**src/rtl/connect4_win_scanner_if.sv**
```systemverilog
// Request/result bundle between the game controller and the Connect-4 win scanner.
interface connect4_win_scanner_if;
    logic        start;
    logic [83:0] board_in;
    logic        busy;
    logic        done;
    logic [1:0]  winner;
    logic        draw;
    logic [2:0]  win_row;
    logic [2:0]  win_col;
    logic [1:0]  win_dir;

    modport master (
        output start, board_in,
        input  busy, done, winner, draw, win_row, win_col, win_dir
    );

    modport slave (
        input  start, board_in,
        output busy, done, winner, draw, win_row, win_col, win_dir
    );
endinterface

```
**src/rtl/connect4_win_scanner.sv**
```systemverilog
// Scans a captured 6x7 Connect-4 board one anchor cell per clock, row-major,
// and reports the first four-in-a-row found (or a draw on a full board).
module connect4_win_scanner (
    input  logic                         clk,
    input  logic                         reset,
    connect4_win_scanner_if.slave        bus
);

    typedef enum logic [1:0] {IDLE, SCAN, DONE} state_t;

    state_t      state;
    logic [83:0] snapshot;
    logic [2:0]  row_cnt;
    logic [2:0]  col_cnt;
    logic        busy_q;
    logic        done_q;
    logic        draw_q;
    logic [1:0]  winner_q;
    logic [2:0]  win_row_q;
    logic [2:0]  win_col_q;
    logic [1:0]  win_dir_q;

    int          anchor_r;
    int          anchor_c;
    logic        h_ok, v_ok, dr_ok, ur_ok;
    logic [7:0]  h_line, v_line, dr_line, ur_line;
    logic        hit;
    logic [1:0]  hit_dir;
    logic [1:0]  hit_player;
    logic        board_full;

    // Off-board coordinates read as empty, so no line can reach past the edge.
    function automatic logic [1:0] cell_at(input logic [83:0] b, input int r, input int c);
        logic [1:0] v;
        logic [6:0] idx;
        v   = 2'b00;
        idx = 7'd0;
        if (r >= 0 && r <= 5 && c >= 0 && c <= 6) begin
            idx = 7'((r * 7 + c) * 2);
            v   = b[idx +: 2];
        end
        return (v == 2'b11) ? 2'b00 : v;
    endfunction

    function automatic logic four_same(input logic [7:0] l);
        return (l[1:0] != 2'b00) && (l[1:0] == l[3:2]) &&
               (l[1:0] == l[5:4]) && (l[1:0] == l[7:6]);
    endfunction

    always_comb begin
        anchor_r = int'(row_cnt);
        anchor_c = int'(col_cnt);
        h_ok  = (col_cnt <= 3'd3);
        v_ok  = (row_cnt <= 3'd2);
        dr_ok = h_ok && v_ok;
        ur_ok = h_ok && (row_cnt >= 3'd3);

        h_line  = 8'd0;
        v_line  = 8'd0;
        dr_line = 8'd0;
        ur_line = 8'd0;
        if (h_ok)
            h_line  = {cell_at(snapshot, anchor_r,     anchor_c + 3),
                       cell_at(snapshot, anchor_r,     anchor_c + 2),
                       cell_at(snapshot, anchor_r,     anchor_c + 1),
                       cell_at(snapshot, anchor_r,     anchor_c)};
        if (v_ok)
            v_line  = {cell_at(snapshot, anchor_r + 3, anchor_c),
                       cell_at(snapshot, anchor_r + 2, anchor_c),
                       cell_at(snapshot, anchor_r + 1, anchor_c),
                       cell_at(snapshot, anchor_r,     anchor_c)};
        if (dr_ok)
            dr_line = {cell_at(snapshot, anchor_r + 3, anchor_c + 3),
                       cell_at(snapshot, anchor_r + 2, anchor_c + 2),
                       cell_at(snapshot, anchor_r + 1, anchor_c + 1),
                       cell_at(snapshot, anchor_r,     anchor_c)};
        if (ur_ok)
            ur_line = {cell_at(snapshot, anchor_r - 3, anchor_c + 3),
                       cell_at(snapshot, anchor_r - 2, anchor_c + 2),
                       cell_at(snapshot, anchor_r - 1, anchor_c + 1),
                       cell_at(snapshot, anchor_r,     anchor_c)};

        // Every line starts at the anchor, so the anchor cell names the winner.
        hit        = 1'b1;
        hit_dir    = 2'd0;
        hit_player = cell_at(snapshot, anchor_r, anchor_c);
        if (four_same(h_line))
            hit_dir = 2'd0;
        else if (four_same(v_line))
            hit_dir = 2'd1;
        else if (four_same(dr_line))
            hit_dir = 2'd2;
        else if (four_same(ur_line))
            hit_dir = 2'd3;
        else
            hit = 1'b0;
    end

    always_comb begin
        board_full = 1'b1;
        for (int k = 0; k < 42; k++)
            if (cell_at(snapshot, k / 7, k % 7) == 2'b00)
                board_full = 1'b0;
    end

    always_ff @(posedge clk) begin
        if (!reset) begin
            state     <= IDLE;
            snapshot  <= '0;
            row_cnt   <= 3'd0;
            col_cnt   <= 3'd0;
            busy_q    <= 1'b0;
            done_q    <= 1'b0;
            draw_q    <= 1'b0;
            winner_q  <= 2'd0;
            win_row_q <= 3'd0;
            win_col_q <= 3'd0;
            win_dir_q <= 2'd0;
        end else begin
            case (state)
                IDLE: begin
                    if (bus.start) begin
                        snapshot  <= bus.board_in;
                        row_cnt   <= 3'd0;
                        col_cnt   <= 3'd0;
                        busy_q    <= 1'b1;
                        draw_q    <= 1'b0;
                        winner_q  <= 2'd0;
                        win_row_q <= 3'd0;
                        win_col_q <= 3'd0;
                        win_dir_q <= 2'd0;
                        state     <= SCAN;
                    end
                end
                SCAN: begin
                    if (hit) begin
                        winner_q  <= hit_player;
                        win_row_q <= row_cnt;
                        win_col_q <= col_cnt;
                        win_dir_q <= hit_dir;
                        done_q    <= 1'b1;
                        state     <= DONE;
                    end else if (row_cnt == 3'd5 && col_cnt == 3'd6) begin
                        draw_q <= board_full;
                        done_q <= 1'b1;
                        state  <= DONE;
                    end else if (col_cnt == 3'd6) begin
                        col_cnt <= 3'd0;
                        row_cnt <= row_cnt + 3'd1;
                    end else begin
                        col_cnt <= col_cnt + 3'd1;
                    end
                end
                DONE: begin
                    done_q <= 1'b0;
                    busy_q <= 1'b0;
                    state  <= IDLE;
                end
                default: state <= IDLE;
            endcase
        end
    end

    assign bus.busy    = busy_q;
    assign bus.done    = done_q;
    assign bus.draw    = draw_q;
    assign bus.winner  = winner_q;
    assign bus.win_row = win_row_q;
    assign bus.win_col = win_col_q;
    assign bus.win_dir = win_dir_q;

endmodule

```
**src/flat_wrapper.sv**
```systemverilog
// flat-port wrapper written by rule: the top's interface ports become plain ports
module connect4_win_scanner_flat 
  (clk, reset, bus_start, bus_board_in, bus_busy, bus_done, bus_winner, bus_draw, bus_win_row, bus_win_col, bus_win_dir);
  connect4_win_scanner_if bus_i ();
  input  logic clk;
  input  logic reset;
  input wire logic [$bits(bus_i.start)-1:0] bus_start;
  input wire logic [$bits(bus_i.board_in)-1:0] bus_board_in;
  output wire logic [$bits(bus_i.busy)-1:0] bus_busy;
  output wire logic [$bits(bus_i.done)-1:0] bus_done;
  output wire logic [$bits(bus_i.winner)-1:0] bus_winner;
  output wire logic [$bits(bus_i.draw)-1:0] bus_draw;
  output wire logic [$bits(bus_i.win_row)-1:0] bus_win_row;
  output wire logic [$bits(bus_i.win_col)-1:0] bus_win_col;
  output wire logic [$bits(bus_i.win_dir)-1:0] bus_win_dir;
  assign bus_i.start = bus_start;
  assign bus_i.board_in = bus_board_in;
  assign bus_busy = bus_i.busy;
  assign bus_done = bus_i.done;
  assign bus_winner = bus_i.winner;
  assign bus_draw = bus_i.draw;
  assign bus_win_row = bus_i.win_row;
  assign bus_win_col = bus_i.win_col;
  assign bus_win_dir = bus_i.win_dir;
  connect4_win_scanner u_core (.clk(clk), .reset(reset), .bus(bus_i));
endmodule
```
**config.mk**
```make
export PLATFORM = asap7
export DESIGN_NAME = connect4_win_scanner_flat
export DESIGN_NICKNAME = d
export VERILOG_FILES = /design/src/rtl/connect4_win_scanner_if.sv /design/src/rtl/connect4_win_scanner.sv /design/src/flat_wrapper.sv
export SDC_FILE = /design/constraint.sdc
export NUM_CORES = 1
export LEC_CHECK = 0
export ABC_AREA = 1
export BUFFER_PORTS_ARGS = -buffer_cell BUFx2_ASAP7_75t_R
export CORE_ASPECT_RATIO = 1.25
export CORE_UTILIZATION = 45
export CORNER = TC
export DETAILED_ROUTE_END_ITERATION = 6
export SYNTH_ARGS = -nofsm -noshare
export SYNTH_HDL_FRONTEND = slang
export SYNTH_SLANG_ARGS = --single-unit
```
**constraint.sdc**
```tcl
# times in ps, capacitances in fF
create_clock -name clk -period 810 [get_ports clk]
set_input_delay 40.5 -clock clk [delete_from_list [all_inputs] [get_ports clk]]
set_output_delay 40.5 -clock clk [all_outputs]
set_load 5 [all_outputs]
```
==> results.md, run 1 <==
* I/O Buffers at 99
* HP Class: input port to register
* Largest net degree at the start of global routing at 83
* Routed WL at between 6000 and 7000 µm
* Initial Util at between 40% and 50%
* M4 wire length at around 400 µm
* Clk Latency, worst-skew pair at between 60 and 70 ps
* Slew Viols, Final at 0
* DRT antenna net count at 0
* Clock transition at path regs at between 20 and 25 ps
* CP top delay family: compound AO/OA/AOI/OAI gates
* DIE AREA at 559 µm²
* Hold Path Stages at 2
* Chip Height at between 20 and 30 µm
* CTS root buf: BUFx8
* Tcrit/Tclk final at 97.3%
* Post-DP HPWL at about 5000 µm
* GRT Total Usage at between 10% and 20%
* M2 wire length at between 2000 and 2500 µm
* Yosys Warn Count at 1
* Worst reg-to-reg path cell count at 23
* N_diodes at 0
* CP Max Fanout at 22
* Max Clk Rate at ~1300 MHz
* Worst Path Arrival at 834 ps
* Initial drt markers at between 200 and 300
* Max_cap viols at 0
* Share of cells above drive strength 1 at 26.8%
* TritonCTS Sinks at 105
* Worst reg2reg path endpoint: u_core.row_cnt[2]
* Filler Cells Inserted at approximately 2600
* Crit path cell chain: BUFx3 -> XOR2x2 -> INVx1 -> AO32x1 -> FAx1 -> BUFx3 -> INVx1 -> BUFx6f -> AOI21x1 -> OAI21x1 -> AOI21x1 -> OAI21x1 -> AOI21x1 -> NAND3x1 -> XOR2x2 -> NOR2x1 -> INVx1 -> OAI21x1 -> OAI21x1 -> BUFx4 -> NAND3x2 -> OAI21x1 -> NOR2x1
* Most common cell after layout, fill and taps aside: NAND2x1
* Final #Nets at around 2200
* Startpoint Class: register
* Area delta synth->final at 8.19%
* Final Setup Violations at 0
* Yosys reg bits at 105
* Pre-antenna DRT Iters at 4
* Crit-path max cell delay at 85 ps
* Mapped Cells at between 1500 and 2000
* Mapped Area at ~210 µm²
* GP Congestion at roughly 0.65
* Congestion Overflow GR at 0
* Status: finished, final reports clean
* M3 routed WL at around 3400 µm
* CTS tree: done
* Synthesized net count at 2092
* Clk_skew at roughly 6.6 ps
* Critical Path Most Common Cell: OAI21x1
* FP Rows at between 80 and 90
* CP bufs+invs at 7
* First-pass GRT wire length at 8990 µm
* H-tree levels at 3
* Distinct cells, synth at 39
* Avg Cell Area, Syn at between 0.1 and 0.15 µm²
* Routed len/inst at 2.64 µm
* Worst setup margin at approximately 22 ps
* Via count at roughly 17000
* Register area share after synthesis at roughly 15%
* Slew of the pin with the lowest slew margin at 200 ps
* Tmin final at a little under 800 ps
* Worst R2R Start: u_core.row_cnt[1]
* Fin. Hold Viols at 0
* Die width at around 21 µm
* Endpoint type of the worst setup path: register
* Top Ports at 100
* Critical path class: register to register
* Hold path startpoint: bus_board_in[61]
* Max_slew headroom at between 30% and 40%
* Vias per inst at 7.44
* Remaining DRCs at 0
* Pre-CTS WS at -6.77 ps
* CP max stage cell: DFFHQNx2
* Max clock buf depth at 2
* Commonest cells after routing, fill and taps aside: 423 x NAND2x1, 233 x INVx1, 202 x AOI21x1
* R2r setup slk at 22 ps
* WHS Endpoint: u_core.snapshot[61]
* TritonCTS buffer count at 9
* Vias in the first global route at around 15000
* Core area at around 460 µm²
* CP required at ~860 ps
[metal layers]
metal / vias to the layer above / GRT usage (%) / share of wire [%]
M1: 6751 / - / -
M3: 820 / 30.4 / 55
M7: - / 0 / 0
M4: 85 / 2.24 / 6.8
M2: 9517 / 27.5 / 35
M5: 0 / 2.80 / 2.7
M6: 0 / 0 / 0
[repair_timing]
action,CTS,global route
endpoints found under the setup margin,4,15
resized for setup,2,4
pin swaps,1,1
setup buffers,3,2
endpoints found under the hold margin,77,0
hold buffers,77,0
gates cloned,0,1
[through the flow]
step	utilization [%]	hold slack (ps)	cell area [µm²]	std cells	setup TNS [ps]
floorplan	-	51.3	211	1996	0
global placement	47.1	53.3	218	2208	0
detailed placement	47.1	53.8	218	2208	-17.6
CTS	49.0	0.394	227	2304	0
global route	49.2	1.30	228	2308	-0.111
finish	49.2	4.67	228	2308	0
[cell type report]
class | instances | area (µm²) | area share (%)
clock inverter | 5 | 0.948 | 0.416
sequential | 105 | 30.6 | 13.4
multi-input combinational | 1534 | 159 | 70.0
inverter | 243 | 10.8 | 4.74
clock buffer | 11 | 2.08 | 0.915
timing repair buffer | 232 | 18.7 | 8.19
tap | 178 | 5.19 | 2.28
[sequential cells by signal, summed over array words and instances (netlist names)]
name                flops
u_core.snapshot        84
u_core.bus.win_col      3
u_core.bus.win_row      3
u_core.col_cnt          3
u_core.row_cnt          3
u_core.bus.win_dir      2
u_core.bus.winner       2
u_core.state            2
u_core.bus.busy         1
u_core.bus.done         1
u_core.bus.draw         1
[how the worst max path moves through the flow]
stage,startpoint,end,cells after the start
final,u_core.row_cnt[1],u_core.row_cnt[2],23
after CTS,u_core.row_cnt[1],u_core.col_cnt[0],25
after floorplan,u_core.row_cnt[1],u_core.col_cnt[0],24
after detailed placement,u_core.row_cnt[1],u_core.row_cnt[2],26
after global routing,u_core.row_cnt[1],u_core.row_cnt[2],23
after global placement,u_core.row_cnt[1],u_core.row_cnt[1],26
[cells in the mapped netlist, drive strengths merged]
| cell | n | area (µm²) |
|---|---|---|
| AND2 | 49 | 4.29 |
| AND3 | 28 | 2.45 |
| AND4 | 3 | 0.306 |
| AND5 | 8 | 0.933 |
| AO21 | 101 | 8.84 |
| AO22 | 3 | 0.394 |
| AO32 | 2 | 0.233 |
| AOI21 | 202 | 23.6 |
| AOI211 | 5 | 0.875 |
| AOI22 | 21 | 3.06 |
| BUF | 114 | 9.71 |
| DFFHQN | 105 | 30.6 |
| FA | 9 | 1.84 |
| INV | 243 | 10.7 |
| MAJ | 1 | 0.131 |
| NAND2 | 427 | 37.6 |
| NAND3 | 40 | 6.55 |
| NOR2 | 177 | 15.8 |
| NOR3 | 11 | 1.76 |
| OA21 | 195 | 19.9 |
| OA211 | 3 | 0.350 |
| OA22 | 1 | 0.146 |
| OAI21 | 184 | 21.5 |
| OAI22 | 1 | 0.146 |
| OR2 | 8 | 0.700 |
| OR3 | 7 | 0.612 |
| OR4 | 2 | 0.204 |
| OR5 | 1 | 0.117 |
| XNOR2 | 15 | 2.41 |
| XOR2 | 30 | 4.83 |
[worst register-to-register path: stages (launching register included)]
cell,delay (ps)
DFFHQNx2,85
BUFx3,45
XOR2x2,55
INVx1,17
AO32x1,42
FAx1,71
BUFx3,29
INVx1,13
BUFx6f,30
AOI21x1,40
OAI21x1,28
AOI21x1,19
OAI21x1,25
AOI21x1,40
NAND3x1,27
XOR2x2,31
NOR2x1,15
INVx1,12
OAI21x1,18
OAI21x1,19
BUFx4,54
NAND3x2,32
OAI21x1,15
NOR2x1,14
[cell families after synthesis]
kind of cell	share of synthesized area, %
buffers and inverters	9.71
AND/OR/NAND/NOR	33.9
AO/OA/AOI/OAI	37.5
XOR/XNOR	3.44
flip-flops	14.5
adder cells (fa/ha/maj)	0.935
Power of run 1 is not shown: default switching activity piles up to over one toggle a cycle in this logic, so the estimate is an artifact.
==> inputs of run 2 (changes only) <==
--- a/config.mk
+++ b/config.mk
@@ -8,7 +8,7 @@
 export ABC_AREA = 1
 export BUFFER_PORTS_ARGS = -buffer_cell BUFx2_ASAP7_75t_R
 export CORE_ASPECT_RATIO = 1.25
-export CORE_UTILIZATION = 45
+export CORE_UTILIZATION = 35
 export CORNER = TC
 export DETAILED_ROUTE_END_ITERATION = 6
 export SYNTH_ARGS = -nofsm -noshare
==> results.md, run 2 (synthesis gave the netlist of run 1 again) <==
* CP required at between 800 and 900 ps
* Routed WL at roughly 6100 µm
* Hold path startpoint: bus_board_in[41]
* Most flop-heavy register: u_core.snapshot
* CP bufs+invs at 7
* Slew Viols, Final at 0
* TritonCTS buffer count at 9
* Max reg flops at between 80 and 90
* Vias per inst at ~7.4
* M4 wire length at around 440 µm
* N_diodes at 0
* First-pass GRT wire length at 8960 µm
* Core area at between 500 and 600 µm²
* CTS root buf: BUFx8
* GRT Total Usage at 10.4%
* Final Setup Violations at 0
* Chip Height at around 29 µm
* HP Class: input port to register
* Startpoint Class: register
* TritonCTS Sinks at approximately 110
* Die width at roughly 24 µm
* M3 routed WL at ~3300 µm
* Clock transition at path regs at approximately 25 ps
* Placed insts at approximately 2200
* Commonest cells after routing, fill and taps aside: 423 x NAND2x1, 232 x INVx1, 202 x AOI21x1
* FP Rows at a little over 100
* Critical path class: register to register
* Crit. Startpoint: u_core.row_cnt[1]
* Crit path cell chain: BUFx3 -> XOR2x2 -> INVx1 -> AO32x1 -> FAx1 -> BUFx3 -> BUFx6f -> AOI21x1 -> INVx1 -> AOI21x1 -> OAI21x1 -> AOI21x1 -> NOR2x2 -> NAND3x1 -> XOR2x2 -> NOR2x1 -> INVx1 -> OAI21x1 -> OAI21x1 -> BUFx4 -> NAND3x2 -> OAI21x1 -> NOR2x1
* Worst Path Arrival at roughly 830 ps
* Top Ports at 100
* Post-DP HPWL at between 5000 and 6000 µm
* Filler Cells Inserted at 3002
* Share of cells above drive strength 1 at between 20% and 30%
* Initial Util at 35.3%
* Final #Nets at roughly 2200
* Remaining DRCs at 0
* M2 wire length at around 2200 µm
* Max_slew headroom at approximately 14%
* Via count at 17200
* GP Congestion at between 0.6 and 0.7
* Congestion Overflow GR at 0
* CP max stage cell: DFFHQNx2
* Fin. Hold Viols at 0
* Fin util at approximately two fifths
* Seq. cell area at 30.6 µm²
* Routed len/inst at approximately 2.6 µm
* Slew of the pin with the lowest slew margin at around 270 ps
* Area delta synth->final at 8.46%
* Endpoint type of the worst setup path: register
* Final hold slack at ~4.4 ps
* CTS tree: done
* Status: finished, final reports clean
* Fin cells at approximately 2300
* Vias in the first global route at 15300
* Largest net degree at the start of global routing at just over 80
* Clk_skew at about 5.3 ps
* Multi-input logic area at approximately 160 µm²
* H-tree levels at 3
* Tcrit/Tclk final at 96.6%
* Most common cell after layout, fill and taps aside: NAND2x1
* Crit-path max cell delay at around 84 ps
* Finished Cell Area at roughly 230 µm²
* CP Max Fanout at 29
* Dpl cell area at 219 µm²
* Max clock buf depth at 2
* Critical Path Most Common Cell: OAI21x1
* DIE AREA at between 700 and 800 µm²
* Initial drt markers at 318
* Tmin final at 782 ps
* Clk Latency, worst-skew pair at roughly 63 ps
* CP top delay family: buffers and inverters
* Worst R2R Start: u_core.row_cnt[1]
* Max_cap viols at 0
* DRT antenna net count at 0
* I/O Buffers at 99
* Max Clk Rate at approximately 1300 MHz
* Pre-antenna DRT Iters at 4
run 2: path summary, 6_finish.rpt:
kind / slack (ps) / end / cells after the start
max: 28 / u_core.row_cnt[1] / 23
min: 4 / u_core.snapshot[41] / 2
max reg2reg: 28 / u_core.row_cnt[1] / 23
min reg2reg: 56 / u_core.bus.done / 1
run 2: through the flow:
stage	setup TNS (ps)	worst slack (ps)
2_1_floorplan	0	71.5
3_3_place_gp	0	4.28
3_5_place_dp	-6.34	-3.13
4_1_cts	0	2.50
5_1_grt	-5.86	-2.30
6_report	0	27.6
run 2: final cells by class:
cell class	count	area share, %
timing repair buffer	231	8.01
clock buffer	9	0.690
sequential	105	13.4
clock inverter	7	0.728
multi-input combinational	1534	69.8
tap	202	2.58
inverter	243	4.73
run 2: metal layers:
metal | track usage [%] | part of all wire (%) | up-vias
M3 | 23.7 | 54 | 866
M5 | 1.96 | 2.4 | 0
M1 | - | - | 6749
M4 | 1.50 | 7.1 | 77
M2 | 22.6 | 36 | 9542
M7 | 0 | 0 | -
M6 | 0 | 0 | 0
run 2: worst register-to-register path: stages (launching register included):
cell and delay, ps:
DFFHQNx2 84, BUFx3 43, XOR2x2 51, INVx1 20, AO32x1 39, FAx1 70, BUFx3 28, BUFx6f 32
AOI21x1 52, INVx1 17, AOI21x1 16, OAI21x1 17, AOI21x1 29, NOR2x2 28, NAND3x1 26, XOR2x2 31
NOR2x1 14, INVx1 12, OAI21x1 19, OAI21x1 20, BUFx4 59, NAND3x2 33, OAI21x1 15, NOR2x1 18
run 2: repair_timing:
item	CTS	global route
setup endpoints to repair	3	15
hold buffers	77	0
setup buffers	2	6
resized for setup	0	4
endpoints found under the hold margin	77	0
pin swaps	1	3
Power of run 2 is left out for the same reason.
==> inputs of run 3 (changes only) <==
--- a/config.mk
+++ b/config.mk
@@ -10,7 +10,9 @@
 export CORE_ASPECT_RATIO = 1.25
 export CORE_UTILIZATION = 35
 export CORNER = TC
+export CTS_BUF_LIST = BUFx4_ASAP7_75t_R
 export DETAILED_ROUTE_END_ITERATION = 6
 export SYNTH_ARGS = -nofsm -noshare
 export SYNTH_HDL_FRONTEND = slang
 export SYNTH_SLANG_ARGS = --single-unit
+export TNS_END_PERCENT = 10
==> results.md, run 3 (synthesis gave the netlist of run 1 again) <==
* Crit path cell chain: BUFx3 -> XOR2x2 -> INVx1 -> AO32x1 -> FAx1 -> BUFx3 -> BUFx6f -> AOI21x1 -> INVx1 -> AOI21x1 -> OAI21x1 -> AOI21x1 -> NOR2x2 -> NAND3x1 -> XOR2x2 -> NOR2x1 -> INVx1 -> OAI21x1 -> OAI21x1 -> BUFx4f -> NAND3x2 -> NAND2x1 -> NOR2x1
* Congestion Overflow GR at 0
* HP Class: input port to register
* GP Congestion at 0.632
* Tmin final at 775 ps
* Clk Latency, worst-skew pair at just under 80 ps
* Most common cell after layout, fill and taps aside: NAND2x1
* Top Ports at 100
* Slew Viols, Final at 0
* Max_slew headroom at 9.20%
* M4 wire length at approximately 430 µm
* Initial drt markers at 308
* Max clock buf depth at 2
* CP max stage cell: DFFHQNx2
* Setup Total Neg Slack at 0 ps
* Commonest cells after routing, fill and taps aside: 423 x NAND2x1, 264 x BUFx2, 232 x INVx1
* Pre-antenna DRT Iters at 4
* GRT Total Usage at approximately a tenth
* Fin cells at roughly 2400
* M3 routed WL at around 3400 µm
* Max_cap viols at 0
* Core area at between 500 and 600 µm²
* Most flop-heavy register: u_core.snapshot
* Final hold slack at approximately 6.6 ps
* Critical path class: register to register
* Slew of the pin with the lowest slew margin at between 200 and 300 ps
* DRT antenna net count at 0
* Placed insts at approximately 2200
* Area delta synth->final at 11.2%
* FP Rows at between 100 and 150
* H-tree levels at 3
* Vias per inst at a little over 7
* Clk_skew at roughly 7.7 ps
* Fin. Hold Viols at 0
* Worst Path Arrival at roughly 840 ps
* Dpl cell area at ~220 µm²
* Post-DP HPWL at about 5100 µm
* Clock transition at path regs at roughly 41 ps
* I/O Buffers at about 100
* Status: finished, final reports clean
* Chip Height at 29.4 µm
* Final Setup Violations at 0
* CP required at roughly 870 ps
* Startpoint Class: register
* Remaining DRCs at 0
* Crit-path max cell delay at 89 ps
* Routed len/inst at 2.54 µm
* Finished Cell Area at between 200 and 250 µm²
* TritonCTS Sinks at roughly 110
* Die width at approximately 24 µm
* Largest net degree at the start of global routing at 83
* Share of cells above drive strength 1 at between 20% and 30%
* Vias in the first global route at 15700
* TritonCTS buffer count at 9
* Uppermost layer routed: M6
* Max Clk Rate at about 1300 MHz
* M2 wire length at 2200 µm
* CTS tree: done
* Endpoint type of the worst setup path: register
* CTS root buf: BUFx4
* Via count at around 18000
* Tcrit/Tclk final at 95.7%
* CP Max Fanout at 29
* N_diodes at 0
* First-pass GRT wire length at 9090 µm
* Initial Util at between 30% and 40%
* RSZ-0062 raised after global routing: false
* Final #Nets at between 2000 and 2500
* Max reg flops at 84
* DIE AREA at approximately 700 µm²
* Routed WL at 6150 µm
[run 3: cell count changes in the layout (fill, tap and decap cells not counted), sizes merged]
cell and change:
BUF +88
[run 3: through the flow]
stage | setup WS [ps] | util (%)
after floorplan | 71.5 | -
after global routing | 5.51 | 39.3
after CTS | 3.15 | 39.1
after global placement | 4.28 | 36.7
after detailed placement | -3.13 | 36.7
final | 34.7 | 39.3
[run 3: timing repair]
item                       4_1_cts  5_1_grt
hold buffers                   165        0
setup buffers                    2        6
setup endpoints to repair        6       15
gates resized for setup          0        6
pin swaps                        1        3
hold endpoints to repair        85        0
[run 3: routing by layer]
metal	up-vias	GRT usage, %
M5	4	2.01
M1	6925	-
M6	0	0
M7	-	0
M4	76	1.54
M2	9641	22.7
M3	892	23.9
[run 3: worst max-delay path: cells and delay by family (launching register included)]
family | cells | cell delay (ps)
simple gates | 6 | 124
compound gates | 7 | 178
buf+inv | 7 | 194
xor+xnor | 2 | 82
fa+ha+maj | 1 | 70
flops | 1 | 89
[run 3: area by class of cell]
cell class / count / area, µm²
Fill cell: 3017 / 362
Multi-Input combinational cell: 1534 / 159
Sequential cell: 105 / 30.6
Timing Repair Buffer: 319 / 24.7
Inverter: 243 / 10.8
Tap cell: 202 / 5.89
Clock inverter: 7 / 1.66
Clock buffer: 9 / 0.919
[run 3: final timing paths]
path                          start  cells after the start                   to  slack, ps
hold reg to reg     u_core.bus.done                      1      u_core.bus.done         54
setup reg to reg  u_core.row_cnt[1]                     23    u_core.col_cnt[0]         35
hold / removal     bus_board_in[15]                      3  u_core.snapshot[15]          7
setup / recovery  u_core.row_cnt[1]                     23    u_core.col_cnt[0]         35
Power of run 3 is left out for the same reason.
